The PDK used here is IHP SG13G2 with a modified .lib file: the timing, capacitance and power values were changed, while the .lef, .gds and wire RC files are unchanged. All results below are for the modified .lib, and differ from what the original PDK gives.

--- src/rtl/if_stage.sv ---
// Instruction-fetch stage: owns the PC, drives the instruction memory address and fills IF/ID.
// Optional performance counters are enabled with `define IF_STAGE_PERF_CNT_EN.
module if_stage #(
   parameter logic [31:0] RESET_PC = 32'h0000_0000,
   parameter int unsigned IM_BYTES = 128,
   parameter logic [31:0] NOP_WORD = 32'h0000_0000
) (
   input  logic        clk,
   input  logic        rst,
   input  logic        stall,
   input  logic        flush,
   input  logic        redirect_valid,
   input  logic [31:0] redirect_target,
   output logic [31:0] InstrAddr,
   input  logic [31:0] Instruction,
   output logic [31:0] ifid_pc,
   output logic [31:0] ifid_pc_plus4,
   output logic [31:0] ifid_instr,
   output logic        ifid_valid,
   output logic        addr_err
`ifdef IF_STAGE_PERF_CNT_EN
   ,
   output logic [31:0] fetch_count,
   output logic [31:0] stall_count
`endif
);

   // Keeps addresses word-aligned and inside the memory window in one AND.
   localparam logic [31:0] PC_MASK  = 32'(IM_BYTES - 1) & ~32'h0000_0003;
   localparam logic [31:0] IM_LIMIT = 32'(IM_BYTES);

   logic [31:0] pc_q, pc_d;
   logic [31:0] ifid_pc_q, ifid_pc_d;
   logic [31:0] ifid_pc_plus4_q, ifid_pc_plus4_d;
   logic [31:0] ifid_instr_q, ifid_instr_d;
   logic        ifid_valid_q, ifid_valid_d;
   logic        addr_err_q, addr_err_d;
   logic [31:0] pc_plus4;

   assign pc_plus4 = (pc_q + 32'd4) & PC_MASK;

   always_comb begin
      pc_d            = pc_q;
      ifid_pc_d       = ifid_pc_q;
      ifid_pc_plus4_d = ifid_pc_plus4_q;
      ifid_instr_d    = ifid_instr_q;
      ifid_valid_d    = ifid_valid_q;
      addr_err_d      = addr_err_q;
      if (redirect_valid) begin
         pc_d            = redirect_target & PC_MASK;
         ifid_pc_d       = 32'h0;
         ifid_pc_plus4_d = 32'h0;
         ifid_instr_d    = NOP_WORD;
         ifid_valid_d    = 1'b0;
         if ((redirect_target[1:0] != 2'b00) || (redirect_target >= IM_LIMIT)) begin
            addr_err_d = 1'b1;
         end
      end else if (flush) begin
         // PC held so the killed address is fetched again next cycle.
         ifid_pc_d       = 32'h0;
         ifid_pc_plus4_d = 32'h0;
         ifid_instr_d    = NOP_WORD;
         ifid_valid_d    = 1'b0;
      end else if (!stall) begin
         pc_d            = pc_plus4;
         ifid_pc_d       = pc_q;
         ifid_pc_plus4_d = pc_plus4;
         ifid_instr_d    = Instruction;
         ifid_valid_d    = 1'b1;
      end
   end

   always_ff @(posedge clk) begin
      if (rst) begin
         pc_q            <= RESET_PC & PC_MASK;
         ifid_pc_q       <= 32'h0;
         ifid_pc_plus4_q <= 32'h0;
         ifid_instr_q    <= NOP_WORD;
         ifid_valid_q    <= 1'b0;
         addr_err_q      <= 1'b0;
      end else begin
         pc_q            <= pc_d;
         ifid_pc_q       <= ifid_pc_d;
         ifid_pc_plus4_q <= ifid_pc_plus4_d;
         ifid_instr_q    <= ifid_instr_d;
         ifid_valid_q    <= ifid_valid_d;
         addr_err_q      <= addr_err_d;
      end
   end

   assign InstrAddr     = pc_q;
   assign ifid_pc       = ifid_pc_q;
   assign ifid_pc_plus4 = ifid_pc_plus4_q;
   assign ifid_instr    = ifid_instr_q;
   assign ifid_valid    = ifid_valid_q;
   assign addr_err      = addr_err_q;

`ifdef IF_STAGE_PERF_CNT_EN
   logic [31:0] fetch_count_q, fetch_count_d;
   logic [31:0] stall_count_q, stall_count_d;

   // Saturating event counters.
   always_comb begin
      fetch_count_d = fetch_count_q;
      stall_count_d = stall_count_q;
      if (!redirect_valid && !flush && !stall && (fetch_count_q != 32'hFFFF_FFFF)) begin
         fetch_count_d = fetch_count_q + 32'd1;
      end
      if (!redirect_valid && !flush && stall && (stall_count_q != 32'hFFFF_FFFF)) begin
         stall_count_d = stall_count_q + 32'd1;
      end
   end

   always_ff @(posedge clk) begin
      if (rst) begin
         fetch_count_q <= 32'h0;
         stall_count_q <= 32'h0;
      end else begin
         fetch_count_q <= fetch_count_d;
         stall_count_q <= stall_count_d;
      end
   end

   assign fetch_count = fetch_count_q;
   assign stall_count = stall_count_q;
`endif

endmodule

--- config.mk ---
export PLATFORM = ihp-sg13g2
export DESIGN_NAME = if_stage
export DESIGN_NICKNAME = d
export VERILOG_FILES = /design/src/rtl/if_stage.sv
export SDC_FILE = /design/constraint.sdc
export NUM_CORES = 1
export LEC_CHECK = 0
export BUFFER_PORTS_ARGS = -buffer_cell sg13g2_buf_2
export CORE_MARGIN = 20
export CORE_UTILIZATION = 39
export DETAILED_ROUTE_END_ITERATION = 12
export LIB_FILES = /design/modified/sg13g2_stdcell_typ_1p20V_25C.lib
export PLACE_DENSITY = 0.77
export SYNTH_ARGS = -nofsm -noshare
export SYNTH_HDL_FRONTEND = slang
export SYNTH_SLANG_ARGS = --single-unit
--- constraint.sdc ---
create_clock -name clk -period 2.6 [get_ports clk]
set_input_delay 0.52 -clock clk [delete_from_list [all_inputs] [get_ports clk]]
set_output_delay 0.52 -clock clk [all_outputs]
set_load 0.05 [all_outputs]
--- ihp-sg13g2_excerpts/config.mk ---
# From ihp-sg13g2/config.mk (excerpt)
# A value set with ?= is a default, which the design's own settings replace.
export DONT_USE_CELLS += \
sg13g2_lgcp_1 \
sg13g2_sighold \
sg13g2_slgcp_1 \
sg13g2_dfrbp_2
export MIN_ROUTING_LAYER    ?= Metal2
export MAX_ROUTING_LAYER    ?= Metal5
--- ihp-sg13g2_excerpts/tech.lef ---
# From ihp-sg13g2/lef/sg13g2_tech.lef (excerpt)
LAYER Metal1
  TYPE ROUTING ;
  DIRECTION HORIZONTAL ;
  PITCH 0.42 ;
  WIDTH 0.16 ;
END Metal1
LAYER Metal2
  TYPE ROUTING ;
  DIRECTION VERTICAL ;
  PITCH 0.48 ;
  WIDTH 0.20 ;
END Metal2
LAYER Metal3
  TYPE ROUTING ;
  DIRECTION HORIZONTAL ;
  PITCH 0.42 ;
  WIDTH 0.20 ;
END Metal3
LAYER Metal4
  TYPE ROUTING ;
  DIRECTION VERTICAL ;
  PITCH 0.48 ;
  WIDTH 0.20 ;
END Metal4
LAYER Metal5
  TYPE ROUTING ;
  DIRECTION HORIZONTAL ;
  PITCH 0.42 ;
  WIDTH 0.20 ;
END Metal5
# From ihp-sg13g2/lef/sg13g2_stdcell.lef (excerpt)
SITE CoreSite
  CLASS CORE ;
  SIZE 0.48 BY 3.78 ;
END CoreSite
--- ihp-sg13g2_excerpts/setRC.tcl ---
# From ihp-sg13g2/setRC.tcl (excerpt)
# kohm/um and pF/um, for estimates until the routed wires are extracted.
set_layer_rc -layer Metal2 -resistance 2.53519E-03 -capacitance 1.69121E-04
set_layer_rc -layer Metal3 -resistance 1.54329E-03 -capacitance 1.82832E-04
set_layer_rc -layer Metal4 -resistance 6.31424E-04 -capacitance 1.66454E-04
set_layer_rc -layer Metal5 -resistance 6.84051E-04 -capacitance 8.57431E-05
set_wire_rc -signal -resistance 2.07259E-03 -capacitance 1.73072E-04
set_wire_rc -clock -resistance 2.48603E-03 -capacitance 1.44812E-04
--- ihp-sg13g2_excerpts/modified/cells.lib ---
/* modified .lib: these are not the original PDK's values */
/* Excerpt of the modified library that the flow read. It holds, for a selection of cell families,
   the type with the most total area after synthesis of run 1. It also covers part of the worst
   setup path after synthesis of run 1. Some of that path's arcs have their delay table, with only
   the index points near the path's slews and loads. The other tables are samples, cut to their
   first index points. Everything else is left out. */
/* /design/modified/sg13g2_stdcell_typ_1p20V_25C.lib (modified) */
library (sg13g2_stdcell_typ_1p20V_25C) {
  delay_model : table_lookup;
  capacitive_load_unit (1,pf);
  leakage_power_unit : "1pW";
  time_unit : "1ns";
  voltage_unit : "1V";
  input_threshold_pct_fall : 50;
  input_threshold_pct_rise : 50;
  nom_voltage : 1.2;
  output_threshold_pct_fall : 50;
  output_threshold_pct_rise : 50;
  slew_lower_threshold_pct_fall : 20;
  slew_lower_threshold_pct_rise : 20;
  slew_upper_threshold_pct_fall : 80;
  slew_upper_threshold_pct_rise : 80;
  power_lut_template (POWER_7x7ds1) {
    variable_1 : input_transition_time;
    variable_2 : total_output_net_capacitance;
  }
  lu_table_template (TIMING_DELAY_7x7ds1) {
    variable_1 : input_net_transition;
    variable_2 : total_output_net_capacitance;
  }
  power_lut_template (passive_POWER_7x1ds1) {
    variable_1 : input_transition_time;
  }
  cell (sg13g2_a21oi_1) {
    area : 9.072;
    cell_leakage_power : 114.477;
    pin (Y) {
      direction : "output";
      function : "!((A1*A2)+B1)";
      max_capacitance : 0.3;
      timing () {
        related_pin : "A1";
        timing_sense : negative_unate;
        timing_type : combinational;
        cell_rise (TIMING_DELAY_7x7ds1) {
          index_1 ("0.0186, 0.0966");
          index_2 ("0.001, 0.0234, 0.039");
          values ( \
            "0.0478484, 0.182277, 0.274111", \
            "0.0741008, 0.215385, 0.307651" \
          );
        }
      }
    }
    pin (A1) {
      direction : "input";
      capacitance : 0.00322489;
    }
    pin (A2) {
      direction : "input";
      capacitance : 0.00326295;
    }
    pin (B1) {
      direction : "input";
      capacitance : 0.00307977;
    }
  }
  cell (sg13g2_and2_1) {
    area : 9.072;
    cell_leakage_power : 72.9333;
    pin (X) {
      direction : "output";
      function : "(A*B)";
      max_capacitance : 0.3;
      timing () {
        related_pin : "A";
        timing_sense : positive_unate;
        timing_type : combinational;
        cell_rise (TIMING_DELAY_7x7ds1) {
          index_1 ("0.0186, 0.0966, 0.174");
          index_2 ("0.001, 0.0234");
          values ( \
            "0.0477342, 0.097259", \
            "0.0709108, 0.121136", \
            "0.0861199, 0.13694" \
          );
        }
      }
    }
    pin (A) {
      direction : "input";
      capacitance : 0.00233916;
    }
    pin (B) {
      direction : "input";
      capacitance : 0.00233323;
    }
  }
  cell (sg13g2_buf_1) {
    area : 7.2576;
    cell_leakage_power : 86.0473;
    pin (X) {
      direction : "output";
      function : "A";
      max_capacitance : 0.3;
      timing () {
        related_pin : "A";
        timing_sense : positive_unate;
        timing_type : combinational;
        cell_rise (TIMING_DELAY_7x7ds1) {
          index_1 ("0.0186, 0.0966, 0.174");
          index_2 ("0.001, 0.0234, 0.039");
          values ( \
            "0.0447308, 0.103784, 0.143002", \
            "0.0746769, 0.134305, 0.173588", \
            "0.0934092, 0.153701, 0.192909" \
          );
        }
      }
      internal_power () {
        related_pin : "A";
        rise_power (POWER_7x7ds1) {
          index_1 ("0.0186, 0.0966");
          index_2 ("0.001, 0.0234, 0.039");
          values ( \
            "0.00377152, 0.00404212, 0.00403517", \
            "0.00359241, 0.00381421, 0.0038649" \
          );
        }
      }
    }
    pin (A) {
      direction : "input";
      capacitance : 0.00210495;
    }
  }
  cell (sg13g2_dfrbpq_1) {
    area : 48.9888;
    cell_leakage_power : 546.252;
    pin (Q) {
      direction : "output";
      function : "IQ";
      max_capacitance : 0.3;
      timing () {
        related_pin : "CLK";
        timing_sense : non_unate;
        timing_type : rising_edge;
        cell_rise (TIMING_DELAY_7x7ds1) {
          index_1 ("0.0186, 0.0966");
          index_2 ("0.001, 0.0234, 0.039");
          values ( \
            "0.15006, 0.212694, 0.254277", \
            "0.186128, 0.249314, 0.291009" \
          );
        }
      }
    }
    pin (CLK) {
      direction : "input";
      capacitance : 0.00229883;
      internal_power () {
        rise_power (passive_POWER_7x1ds1) {
          index_1 ("0.0186, 0.0966");
          values ( \
            "0.00718042, 0.00692933" \
          );
        }
      }
    }
    pin (D) {
      direction : "input";
      capacitance : 0.00117828;
    }
    pin (RESET_B) {
      direction : "input";
      capacitance : 0.00422193;
    }
    ff (IQ,IQN) {
      clear : "RESET_B'";
      clocked_on : "CLK";
      next_state : "D";
    }
  }
  cell (sg13g2_inv_1) {
    area : 5.4432;
    cell_leakage_power : 73.0837;
    pin (Y) {
      direction : "output";
      function : "!(A)";
      max_capacitance : 0.3;
      timing () {
        related_pin : "A";
        timing_sense : negative_unate;
        timing_type : combinational;
        cell_rise (TIMING_DELAY_7x7ds1) {
          index_1 ("0.0186, 0.0966");
          index_2 ("0.001, 0.0234, 0.039");
          values ( \
            "0.0263228, 0.108668, 0.164015", \
            "0.0509868, 0.163045, 0.220598" \
          );
        }
      }
    }
    pin (A) {
      direction : "input";
      capacitance : 0.00237998;
    }
  }
  cell (sg13g2_nand2_1) {
    area : 7.2576;
    cell_leakage_power : 44.6851;
    pin (Y) {
      direction : "output";
      function : "!(A*B)";
      max_capacitance : 0.3;
      internal_power () {
        related_pin : "B";
        rise_power (POWER_7x7ds1) {
          index_1 ("0.0186, 0.0966, 0.174");
          index_2 ("0.001, 0.0234");
          values ( \
            "0.00115089, 0.00123794", \
            "0.00106088, 0.00115762", \
            "0.00112952, 0.00112124" \
          );
        }
      }
    }
    pin (A) {
      direction : "input";
      capacitance : 0.00242418;
    }
    pin (B) {
      direction : "input";
      capacitance : 0.00250162;
    }
  }
  cell (sg13g2_nand4_1) {
    area : 10.8864;
    pin (Y) {
      direction : "output";
      function : "!(A*B*C*D)";
      max_capacitance : 0.3;
      timing () {
        related_pin : "D";
        timing_sense : negative_unate;
        timing_type : combinational;
        cell_fall (TIMING_DELAY_7x7ds1) {
          index_1 ("0.0966, 0.174");
          index_2 ("0.001, 0.0234, 0.039");
          values ( \
            "0.138168, 0.368281, 0.524377", \
            "0.160655, 0.398064, 0.554843" \
          );
        }
      }
    }
    pin (A) {
      direction : "input";
      capacitance : 0.00241167;
    }
    pin (B) {
      direction : "input";
      capacitance : 0.00252869;
    }
    pin (C) {
      direction : "input";
      capacitance : 0.00254442;
    }
    pin (D) {
      direction : "input";
      capacitance : 0.00251945;
    }
  }
  cell (sg13g2_nor2_1) {
    area : 7.2576;
    pin (Y) {
      direction : "output";
      function : "!(A+B)";
      max_capacitance : 0.3;
      timing () {
        related_pin : "A";
        timing_sense : negative_unate;
        timing_type : combinational;
        cell_rise (TIMING_DELAY_7x7ds1) {
          index_1 ("0.0966, 0.174, 0.3294");
          index_2 ("0.001, 0.0234");
          values ( \
            "0.080701, 0.250969", \
            "0.0965156, 0.284371", \
            "0.115872, 0.343126" \
          );
        }
        cell_fall (TIMING_DELAY_7x7ds1) {
          index_1 ("0.0186, 0.0966");
          index_2 ("0.001, 0.0234");
          values ( \
            "0.0309308, 0.0942912", \
            "0.0632671, 0.151594" \
          );
        }
      }
    }
    pin (A) {
      direction : "input";
      capacitance : 0.00288865;
    }
    pin (B) {
      direction : "input";
      capacitance : 0.00277311;
    }
  }
  cell (sg13g2_nor4_1) {
    area : 10.8864;
    cell_leakage_power : 53.8714;
    pin (Y) {
      direction : "output";
      function : "!(A+B+C+D)";
      max_capacitance : 0.3;
      timing () {
        related_pin : "A";
        timing_sense : negative_unate;
        timing_type : combinational;
        cell_rise (TIMING_DELAY_7x7ds1) {
          index_1 ("0.0186, 0.0966");
          index_2 ("0.001, 0.0234");
          values ( \
            "0.14252, 0.4706", \
            "0.173628, 0.502668" \
          );
        }
      }
    }
    pin (A) {
      direction : "input";
      capacitance : 0.00283741;
    }
    pin (B) {
      direction : "input";
      capacitance : 0.00285285;
    }
    pin (C) {
      direction : "input";
      capacitance : 0.00282371;
    }
    pin (D) {
      direction : "input";
      capacitance : 0.00269096;
    }
  }
  cell (sg13g2_o21ai_1) {
    area : 9.072;
    cell_leakage_power : 91.1808;
    pin (Y) {
      direction : "output";
      function : "!((A1+A2)*B1)";
      max_capacitance : 0.3;
      timing () {
        related_pin : "A1";
        timing_sense : negative_unate;
        timing_type : combinational;
        cell_rise (TIMING_DELAY_7x7ds1) {
          index_1 ("0.0186, 0.0966, 0.174");
          index_2 ("0.001, 0.0234");
          values ( \
            "0.0768677, 0.257171", \
            "0.109651, 0.294437", \
            "0.130967, 0.32633" \
          );
        }
      }
    }
    pin (A1) {
      direction : "input";
      capacitance : 0.00273096;
    }
    pin (A2) {
      direction : "input";
      capacitance : 0.00270589;
    }
    pin (B1) {
      direction : "input";
      capacitance : 0.0025998;
    }
  }
  cell (sg13g2_or3_1) {
    area : 12.7008;
    cell_leakage_power : 90.223;
    pin (X) {
      direction : "output";
      function : "(A+B+C)";
      max_capacitance : 0.3;
      timing () {
        related_pin : "A";
        timing_sense : positive_unate;
        timing_type : combinational;
        cell_rise (TIMING_DELAY_7x7ds1) {
          index_1 ("0.0186, 0.0966");
          index_2 ("0.001, 0.0234, 0.039");
          values ( \
            "0.0826322, 0.169212, 0.225161", \
            "0.134966, 0.222051, 0.277948" \
          );
        }
      }
    }
    pin (A) {
      direction : "input";
      capacitance : 0.00316496;
    }
    pin (B) {
      direction : "input";
      capacitance : 0.00308371;
    }
    pin (C) {
      direction : "input";
      capacitance : 0.00293176;
    }
  }
  cell (sg13g2_tiehi) {
    area : 7.2576;
    cell_leakage_power : 42.3883;
    pin (L_HI) {
      direction : "output";
      function : "1";
    }
  }
  cell (sg13g2_xnor2_1) {
    area : 14.5152;
    cell_leakage_power : 126.599;
    pin (Y) {
      direction : "output";
      function : "!(A^B)";
      max_capacitance : 0.3;
      timing () {
        related_pin : "A";
        timing_sense : non_unate;
        timing_type : combinational;
        cell_rise (TIMING_DELAY_7x7ds1) {
          index_1 ("0.0186, 0.0966, 0.174");
          index_2 ("0.001, 0.0234");
          values ( \
            "0.0446048, 0.15286", \
            "0.067189, 0.179238", \
            "0.0812187, 0.202021" \
          );
        }
      }
    }
    pin (A) {
      direction : "input";
      capacitance : 0.00528448;
    }
    pin (B) {
      direction : "input";
      capacitance : 0.00478301;
    }
  }
}
Results with the modified .lib:
# The excerpt's cells in the synthesized netlist of run 1

Instances and area:

| cell type                    | number | total area (um^2) |
|---|---|---|
| dfrbpq_1                     | 49     | 2400.5 |
| buf_1                        | 89     | 645.9 |
| nand2_1                      | 82     | 595.1 |
| a21oi_1                      | 46     | 417.3 |
| nor4_1                       | 7      | 76.2 |
| xnor2_1                      | 5      | 72.6 |
| o21ai_1                      | 7      | 63.5 |
| nor2_1                       | 5      | 36.3 |
| inv_1                        | 5      | 27.2 |
| nand4_1                      | 2      | 21.8 |
| or3_1                        | 1      | 12.7 |
| and2_1                       | 1      | 9.1 |
| tiehi                        | 1      | 7.3 |
| types not in the excerpt (9) | 18     | 203.2 |
| total                        | 318    | 4588.6 |

# Cell delays on the worst setup path before layout of run 1

No wires, ideal clock.

Path type: input to register
Input arrival: 0.5200 ns

Arc by arc:

| cell type | pins   | edge in and out | slew at the input (ns) | fanout | output load (pF) | cell delay (ns) |
|---|---|---|---|---|---|---|
| nor4_1    | A -> Y | fall -> rise    | 0.0000                 | 1      | 0.0026           | 0.1588 |
| nand4_1   | D -> Y | rise -> fall    | 0.1313                 | 1      | 0.0029           | 0.1682 |
| nor2_1    | A -> Y | fall -> rise    | 0.1104                 | 1      | 0.0029           | 0.0979 |
| nor2_1    | A -> Y | rise -> fall    | 0.0680                 | 1      | 0.0012           | 0.0521 |

Arrival time: 0.9971 ns
Data required time: 2.4828 ns
Path slack: 1.4858 ns

Results with the modified .lib:
==> summary.md, run 1 <==
| Metric | Value |
|---|---|
| Post-Syn Area | `0.004589 mm^2` |
| Worst IR Drop VDD | `approximately 1800 uV` |
| CTS tree | `built` |
| Pre-Repair DR Iteration Count | `4` |
| Share of cells above drive strength 1 | `between 20% and 30%` |
| Synth Instances | `318` |
| DIE AREA | `0.02204 mm^2` |
| Clock-pin slew on the worst setup and hold paths | `0.04 ns` |
| Max-capacitance violation count | `0` |
| Cells after DPL | `about 500` |
| Detailed Route WL | `11.84 mm` |
| Antenna Nets Post-Route | `0` |
| Status | `finished, final reports clean` |
| Pwr Density | `around 190 mW/mm^2` |
| First-pass GRT wire length | `16.85 mm` |
| Non-Filler Instances | `approximately 500` |
| Final setup viols | `0` |
| Routed wire per std cell | `~23 um` |
| Distinct cell type count after synthesis | `22` |
| CP endpoint kind | `register` |
| Metal4 wire len | `between 150 and 200 um` |
| CP max FO | `8` |
| CTS Buf Count | `9` |
| Critical Path RT | `2.68 ns` |
| Num Clock Sinks | `slightly below 50` |
| Slew at the pin with the worst max-slew slack | `approximately 0.21 ns` |
| Max clock buf depth | `2` |
| Initial Utilization | `about two fifths` |
| Main combinational cell family by area after synthesis | `simple AND/OR/NAND/NOR gates` |
| Slew margin rel. | `between 90% and 100%` |
| # H-tree levels | `3` |
| Via-to-Cell Ratio | `4.228` |
| Most common cell after layout, fill and taps aside | `buf_2` |
| Compound-Gate Fraction of Synth Area | `a little over a tenth` |
| Period Utilization, post-route | `~52%` |
| Metal3 wire len | `5.922 mm` |
| Post-CTS setup buffer count | `0` |
| Residual DRC | `0` |
| # rows | `27` |
| GPL Wtd Cong | `approximately 0.65` |
| I/O pin total | `199` |
| Overflow after GRT | `0` |
| XOR/XNOR Fraction of Synth Area | `under 10%` |
| Slew Limit Fails | `0` |
| Yosys warnings | `1` |
| Total number of vias | `between 2,000 and 2,500` |
| CTS Root Cell | `buf_4` |
| Simple-Gate Fraction of Synth Area | `18.07%` |
| Leak | `roughly 250 nW` |
| Hold_ws | `slightly below 0.3 ns` |
| Mapped Avg Cell Area | `roughly 14 um^2` |
| Post-synthesis mux area share | `0%` |
| Hold Path Class | `reg2reg` |
| Tot Pwr | `1.186 mW` |
| Final TNS setup | `0 ns` |
| Fmax | `745.6 MHz` |
| Detailed placement HPWL | `~10 mm` |
| Wl on Metal2 | `5.754 mm` |
| DRT iter0 DRCs | `78` |
| Critical path arrival | `around 1.4 ns` |
| RSZ-0062 raised after global routing | `false` |
| Number of global-route vias before repair | `between 2,000 and 2,500` |
| Clock skew | `0.002352 ns` |
| Final hold violation count | `0` |
| Worst slack, placed | `approximately 1.0 ns` |
| CP Launch Type | `input port` |
| Commonest cells after routing, fill and taps aside | `buf_2, nand2_1, tielo` |
| Filler instances | `~630` |
| Max-fanout violation count | `0` |
| Final WS setup | `1.259 ns` |
| Worst skew pair latency | `0.20 ns` |
| Layout area overhead | `35.39%` |
| Pin count of the biggest net entering global routing | `9` |
| PortBufs | `117` |
| Die Height | `about 150 um` |
| Core area | `about 0.011 mm^2` |
| Register bit count reported by yosys | `between 40 and 50` |
| Final min period | `1.341 ns` |
| Chip width | `roughly 150 um` |
| N_taps | `0` |
| Post-CTS Hold Buffers | `0` |
| Cts repair resizes | `0` |
| GRT Total Usage | `under 10%` |
| Seq/Total Area, Yosys | `a little over half` |
| # nets final | `around 570` |
| Initial antenna violation count | `0` |
| Crit path kind | `in2reg` |
| # diodes | `0` |
flip-flops by register name, summed over array words and instances (netlist names):
register       count
ifid_instr        32
addr_err           1
ifid_pc_plus4      5
InstrAddr          5
ifid_pc            5
ifid_valid         1
final cells by class:
cell class                 count  area [um^2]  share of cell area (%)
multi-input combinational    167         1441                   23.19
timing repair buffer         137         1207                   19.42
tie                          130        943.5                   15.19
clock buffer                  16        194.1                   3.125
inverter                       5        27.22                  0.4381
sequential                    49         2400                   38.64
power breakdown:
| part | total [mW] | internal (mW) | switching, mW |
|---|---|---|---|
| Clock | 0.267 | 0.118 | 0.149 |
| Combinational | 0.235 | 0.0352 | 0.200 |
| Sequential | 0.684 | 0.675 | 0.00897 |
| Total | 1.19 | 0.828 | 0.358 |
cell usage after synthesis:
cell | count | area share (%)
nor2_1 | 5 | 0.79
nor4_1 | 7 | 1.7
o21ai_1 | 7 | 1.4
dfrbpq_1 | 49 | 52
nand2b_1 | 2 | 0.40
buf_1 | 89 | 14
a21oi_1 | 46 | 9.1
nor4_2 | 1 | 0.47
buf_4 | 1 | 0.32
nor2_2 | 1 | 0.24
or3_1 | 1 | 0.28
tiehi | 1 | 0.16
tielo | 1 | 0.16
inv_1 | 5 | 0.59
nand2_1 | 82 | 13
nor2b_1 | 1 | 0.20
nand4_1 | 2 | 0.47
xnor2_1 | 5 | 1.6
buf_2 | 5 | 0.99
xor2_1 | 4 | 1.3
and2_1 | 1 | 0.20
nand3_1 | 2 | 0.40
stage by stage:
stage / util, % / area (um^2)
floorplan: - / 5518
finish: 56.36 / 6213
global placement: 54.60 / 6018
CTS: 56.36 / 6213
global route: 56.36 / 6213
detailed placement: 54.60 / 6018
metal layers:
| metal | track usage (%) | part of all wire, % | vias to the layer above |
|---|---|---|---|
| Metal5 | 0 | 0 | - |
| Metal4 | 0 | 1.4 | 0 |
| Metal3 | 12.60 | 50 | 18 |
| Metal2 | 16.43 | 49 | 897 |
| Metal1 | - | - | 1216 |
cells by family (layout without fill, tap and decap cells):
logic type | count (synthesis) | after routing
AO/OA/AOI/OAI | 53 | 53
XOR/XNOR | 9 | 9
AND/OR/NAND/NOR | 105 | 105
buffers and inverters | 100 | 158
flip-flops | 49 | 49
other | 2 | 130
critical path: stages:
cell and delay (ns):
buf_2 0.08, buf_1 0.13, buf_1 0.14, buf_1 0.12, buf_1 0.11, buf_1 0.14, nand2_1 0.10, a21oi_1 0.08
path summary, 6_finish.rpt:
path / end / slack, ns / depth (start not counted) / start
worst max register to register: InstrAddr[6]$_SDFFE_PP0P_ / 1.63 / 4 / InstrAddr[2]$_SDFFE_PP0P_
worst min-delay path: ifid_instr[14]$_SDFFE_PP0N_ / 0.30 / 2 / ifid_instr[14]$_SDFFE_PP0N_
worst max-delay path: ifid_instr[15]$_SDFFE_PP0N_ / 1.26 / 8 / stall
worst min register to register: ifid_instr[14]$_SDFFE_PP0N_ / 0.30 / 2 / ifid_instr[14]$_SDFFE_PP0N_
No activity file was read; power rests on OpenSTA's default activity.
==> inputs of run 2 (changes only) <==
- clock period: 2.6 -> 1.32 ns (I/O delays scaled with it)
Results with the modified .lib:
==> summary.md, run 2 (synthesized netlist as in run 1, its figures left out) <==
| Metric | Value |
|---|---|
| Cts repair resizes | `0` |
| PortBufs | `roughly 120` |
| Max-fanout violation count | `0` |
| Fmax | `1035 MHz` |
| CTS tree | `built` |
| Clock-pin slew on the worst setup and hold paths | `~0.040 ns` |
| Num Clock Sinks | `49` |
| Final TNS setup | `0 ns` |
| R2R Path Start | `InstrAddr[3]$_SDFFE_PP0P_` |
| Pin count of the biggest net entering global routing | `9` |
| Total number of vias | `between 2,000 and 2,500` |
| GPL Wtd Cong | `0.6474` |
| CTS Buf Count | `9` |
| Share of cells above drive strength 1 | `27.18%` |
| Non-Filler Instances | `just over 500` |
| Via-to-Cell Ratio | `4.321` |
| Final setup viols | `0` |
| Max reg flops | `32` |
| Pre-Repair DR Iteration Count | `4` |
| Residual DRC | `0` |
| Detailed placement HPWL | `10.69 mm` |
| Max-capacitance violation count | `0` |
| DIE AREA | `0.02204 mm^2` |
| # diodes | `0` |
| Final min period | `~0.97 ns` |
| Filler instances | `about 640` |
| N_taps | `0` |
| Most common cell after layout, fill and taps aside | `buf_2` |
| Hold Path Class | `in2reg` |
| Crit path kind | `reg2reg` |
| Slew margin rel. | `91.78%` |
| # nets final | `~570` |
| RSZ-0062 raised after global routing | `false` |
| Worst Setup SP | `InstrAddr[3]$_SDFFE_PP0P_` |
| Post-CTS setup buffer count | `0` |
| Core area | `about 0.011 mm^2` |
| Number of global-route vias before repair | `~2,400` |
| Final hold violation count | `0` |
| Detailed Route WL | `12.45 mm` |
| # rows | `27` |
| CP Launch Type | `register` |
| Post-route design area | `roughly 0.0062 mm^2` |
| Slew at the pin with the worst max-slew slack | `0.2060 ns` |
| Antenna Nets Post-Route | `0` |
| Worst skew pair latency | `about 0.20 ns` |
| I/O pin total | `roughly 200` |
| GRT Total Usage | `7.470%` |
| Register area | `0.002400 mm^2` |
| Overflow after GRT | `0` |
| Cells after DPL | `slightly below 500` |
| Layout area overhead | `35.47%` |
| Die Height | `148.5 um` |
| Leak | `between 200 and 250 nW` |
| Clock skew | `between 0.004 and 0.005 ns` |
| Initial antenna violation count | `0` |
| Max clock buf depth | `2` |
| Pwr Density | `approximately 380 mW/mm^2` |
| Period Utilization, post-route | `73.18%` |
| CP delay by family, top | `simple AND/OR/NAND/NOR gates` |
| Final core occ | `approximately 56%` |
| Multi-input gate area | `approximately 0.0014 mm^2` |
| Post-CTS Hold Buffers | `0` |
| Worst Hold Launch | `rst` |
| DRT iter0 DRCs | `between 80 and 90` |
| Commonest cells after routing, fill and taps aside | `buf_2, nand2_1, tielo` |
| Routed wire per std cell | `between 20 and 25 um` |
| CP max stage cell | `dfrbpq_1` |
| Critical path arrival | `1.05 ns` |
| Status | `finished, final reports clean` |
| CTS Root Cell | `buf_4` |
| CP max FO | `7` |
| Critical Path RT | `~1.4 ns` |
| CP endpoint kind | `register` |
| Initial Utilization | `a little over two fifths` |
| Chip width | `between 100 and 150 um` |
| Slowest stage delay, CP | `around 0.25 ns` |
| First-pass GRT wire length | `between 15 and 20 mm` |
| Tot Pwr | `approximately 2.4 mW` |
| Critical path, cell by cell | `nand3_1 -> nor4_2 -> xnor2_1 -> a21oi_1` |
| # H-tree levels | `3` |
| Slew Limit Fails | `0` |
| Worst IR Drop VDD | `about 3300 uV` |
| CP Buf/Inv Count | `0` |
| Placed instance area | `approximately 0.006 mm^2` |
run 2: layout make-up:
| class | instances | share of cell area [%] |
|---|---|---|
| clock buffers | 16 | 3.123 |
| inverters | 5 | 0.4378 |
| flip-flops and latches | 49 | 38.62 |
| repair buffers | 137 | 19.47 |
| tie cells | 130 | 15.18 |
| multi-input cells | 167 | 23.18 |
run 2: worst paths after layout:
kind	to	slack (ns)	depth (start not counted)
max reg2reg	InstrAddr[6]$_SDFFE_PP0P_	0.35	4
max	InstrAddr[6]$_SDFFE_PP0P_	0.35	4
min	InstrAddr[2]$_SDFFE_PP0P_	0.19	2
min reg2reg	ifid_valid$_SDFFE_PP0N_	0.30	2
run 2: power breakdown:
part,internal [mW],switching (mW)
Clock,0.232,0.310
Combinational,0.0699,0.399
Sequential,1.33,0.0161
run 2: through the flow:
step | setup slack, ns | hold WS, ns
floorplan | 0.2686 | 0.3229
global placement | 0.2674 | 0.2861
detailed placement | 0.2380 | 0.2906
CTS | 0.3490 | 0.1826
global route | 0.2642 | 0.1717
finish | 0.3540 | 0.1889
run 2: per-layer routing:
| metal | vias up | track usage (%) | wire (um) |
|---|---|---|---|
| Metal3 | 18 | 12.74 | 6024 |
| Metal5 | - | 0 | 0 |
| Metal2 | 941 | 17.65 | 6290 |
| Metal4 | 0 | 0.04228 | 139 |
| Metal1 | 1219 | - | - |
==> inputs of run 3 (changes only) <==
- clock period: 1.32 -> 0.9 ns (I/O delays scaled with it)
Results with the modified .lib:
==> summary.md, run 3 (synthesized netlist as in run 1, its figures left out) <==
| Metric | Value |
|---|---|
| Layout area overhead | `37.88%` |
| CTS Root Cell | `buf_4` |
| # nets final | `around 580` |
| Detailed placement HPWL | `~11 mm` |
| Number of global-route vias before repair | `around 2,400` |
| Metal3 wire len | `just under 6 mm` |
| Max clock buf depth | `2` |
| Routed wire per std cell | `around 24 um` |
| Crit path kind | `reg2out` |
| Wl on Metal2 | `roughly 6.3 mm` |
| Most common cell after layout, fill and taps aside | `buf_2` |
| Fmax | `approximately 1200 MHz` |
| Antenna Nets Post-Route | `0` |
| DRT iter0 DRCs | `approximately 70` |
| Non-Filler Instances | `slightly above 500` |
| Final core occ | `57.40%` |
| Residual DRC | `0` |
| Metal4 wire len | `roughly 30 um` |
| Hold Path Class | `in2reg` |
| Clock skew | `0.003084 ns` |
| Clock-pin slew on the worst setup and hold paths | `about 0.040 ns` |
| Final hold violation count | `0` |
| CTS tree | `built` |
| Slew at the pin with the worst max-slew slack | `between 0.15 and 0.2 ns` |
| # rows | `27` |
| Leak | `239.8 nW` |
| Max reg flops | `32` |
| Period Utilization, post-route | `roughly nine tenths` |
| Slew margin rel. | `92.74%` |
| Die Height | `roughly 150 um` |
| Worst IR Drop VDD | `around 34,000 uV` |
| CP Buf/Inv Count | `2` |
| Share of cells above drive strength 1 | `between 20% and 30%` |
| # H-tree levels | `3` |
| Slowest stage delay, CP | `approximately 0.2 ns` |
| Via-to-Cell Ratio | `approximately 4.3` |
| PortBufs | `117` |
| Commonest cells after routing, fill and taps aside | `buf_2, nand2_1, tielo` |
| CP max stage cell | `dfrbpq_1` |
| Pin count of the biggest net entering global routing | `9` |
| Overflow after GRT | `0` |
| Status | `finished, final reports clean` |
| N_taps | `0` |
| CTS Buf Count | `9` |
| Chip width | `148.5 um` |
| Initial antenna violation count | `0` |
| CP Launch Type | `register` |
| Cells after DPL | `around 500` |
| GPL Wtd Cong | `between 0.6 and 0.7` |
| Worst skew pair latency | `0.19 ns` |
| GRT Total Usage | `7.364%` |
| Pre-Repair DR Iteration Count | `4` |
| Hold_ws | `between 0.1 and 0.15 ns` |
| Num Clock Sinks | `49` |
| First-pass GRT wire length | `17.48 mm` |
| Final min period | `roughly 0.82 ns` |
| Pwr Density | `544.6 mW/mm^2` |
| Critical path, cell by cell | `buf_1 -> buf_2` |
| CP endpoint kind | `primary output` |
| # diodes | `0` |
| Detailed Route WL | `roughly 12 mm` |
| CP delay by family, top | `buffers and inverters` |
| DIE AREA | `0.02204 mm^2` |
| Slew Limit Fails | `0` |
| Critical Path RT | `around 0.7 ns` |
| Initial Utilization | `between 40% and 50%` |
| Core area | `0.01102 mm^2` |
| I/O pin total | `just under 200` |
| Critical path arrival | `about 0.64 ns` |
| Max-fanout violation count | `0` |
| Max-capacitance violation count | `0` |
| CP max FO | `4` |
| Final setup viols | `0` |
| Total number of vias | `~2,200` |
==> run 3: changes by cell type in the layout (fill, tap and decap cells not counted), sizes merged <==
cell	before	now
buf	153	163
==> run 3: metrics by stage <==
step	setup WS, ns	total power [mW]	area (um^2)	setup TNS, ns
3_5_place_dp	-0.02682	2.666	6113	-0.2859
5_1_grt	-0.007789	3.617	6327	-0.007789
2_1_floorplan	-0.02180	2.562	5525	-0.02180
6_report	0.07689	3.446	6327	0
4_1_cts	0.03871	3.463	6307	0
3_3_place_gp	-0.02513	2.659	6113	-0.1418
==> run 3: final cells by class <==
| type | instances | area [um^2] |
|---|---|---|
| clock buffers | 16 | 194.1 |
| inverters | 5 | 27.22 |
| repair buffers | 147 | 1303 |
| tie cells | 130 | 943.5 |
| fillers | 645 | 4696 |
| multi-input cells | 167 | 1452 |
| flip-flops and latches | 49 | 2408 |
==> run 3: metal layers <==
metal / part of all wire, % / vias up / GRT usage, %
Metal5: 0 / - / 0
Metal3: 49 / 12 / 12.76
Metal1: - / 1241 / -
Metal2: 51 / 952 / 17.19
Metal4: 0.24 / 0 / 0
==> run 3: worst paths after layout <==
path | slack, ns | endpoint | cells past startpoint | startpoint
worst max-delay path | 0.08 | InstrAddr[5] | 2 | InstrAddr[5]$_SDFFE_PP0P_
worst min-delay path | 0.11 | InstrAddr[2]$_SDFFE_PP0P_ | 2 | rst
worst max register to register | 0.08 | InstrAddr[6]$_SDFFE_PP0P_ | 5 | InstrAddr[3]$_SDFFE_PP0P_
worst min register to register | 0.30 | ifid_pc[3]$_SDFFE_PP0N_ | 2 | ifid_pc[3]$_SDFFE_PP0N_
==> run 3: report_power, final <==
part / internal (mW) / switching, mW
Sequential: 1.95 / 0.0207
Combinational: 0.109 / 0.590
Clock: 0.340 / 0.433
==> run 3: what timing repair did <==
action	CTS	global route
hold endpoints to repair	0	0
hold buffers	0	0
resized for setup	0	1
endpoints found under the setup margin	0	3
setup buffers	0	1
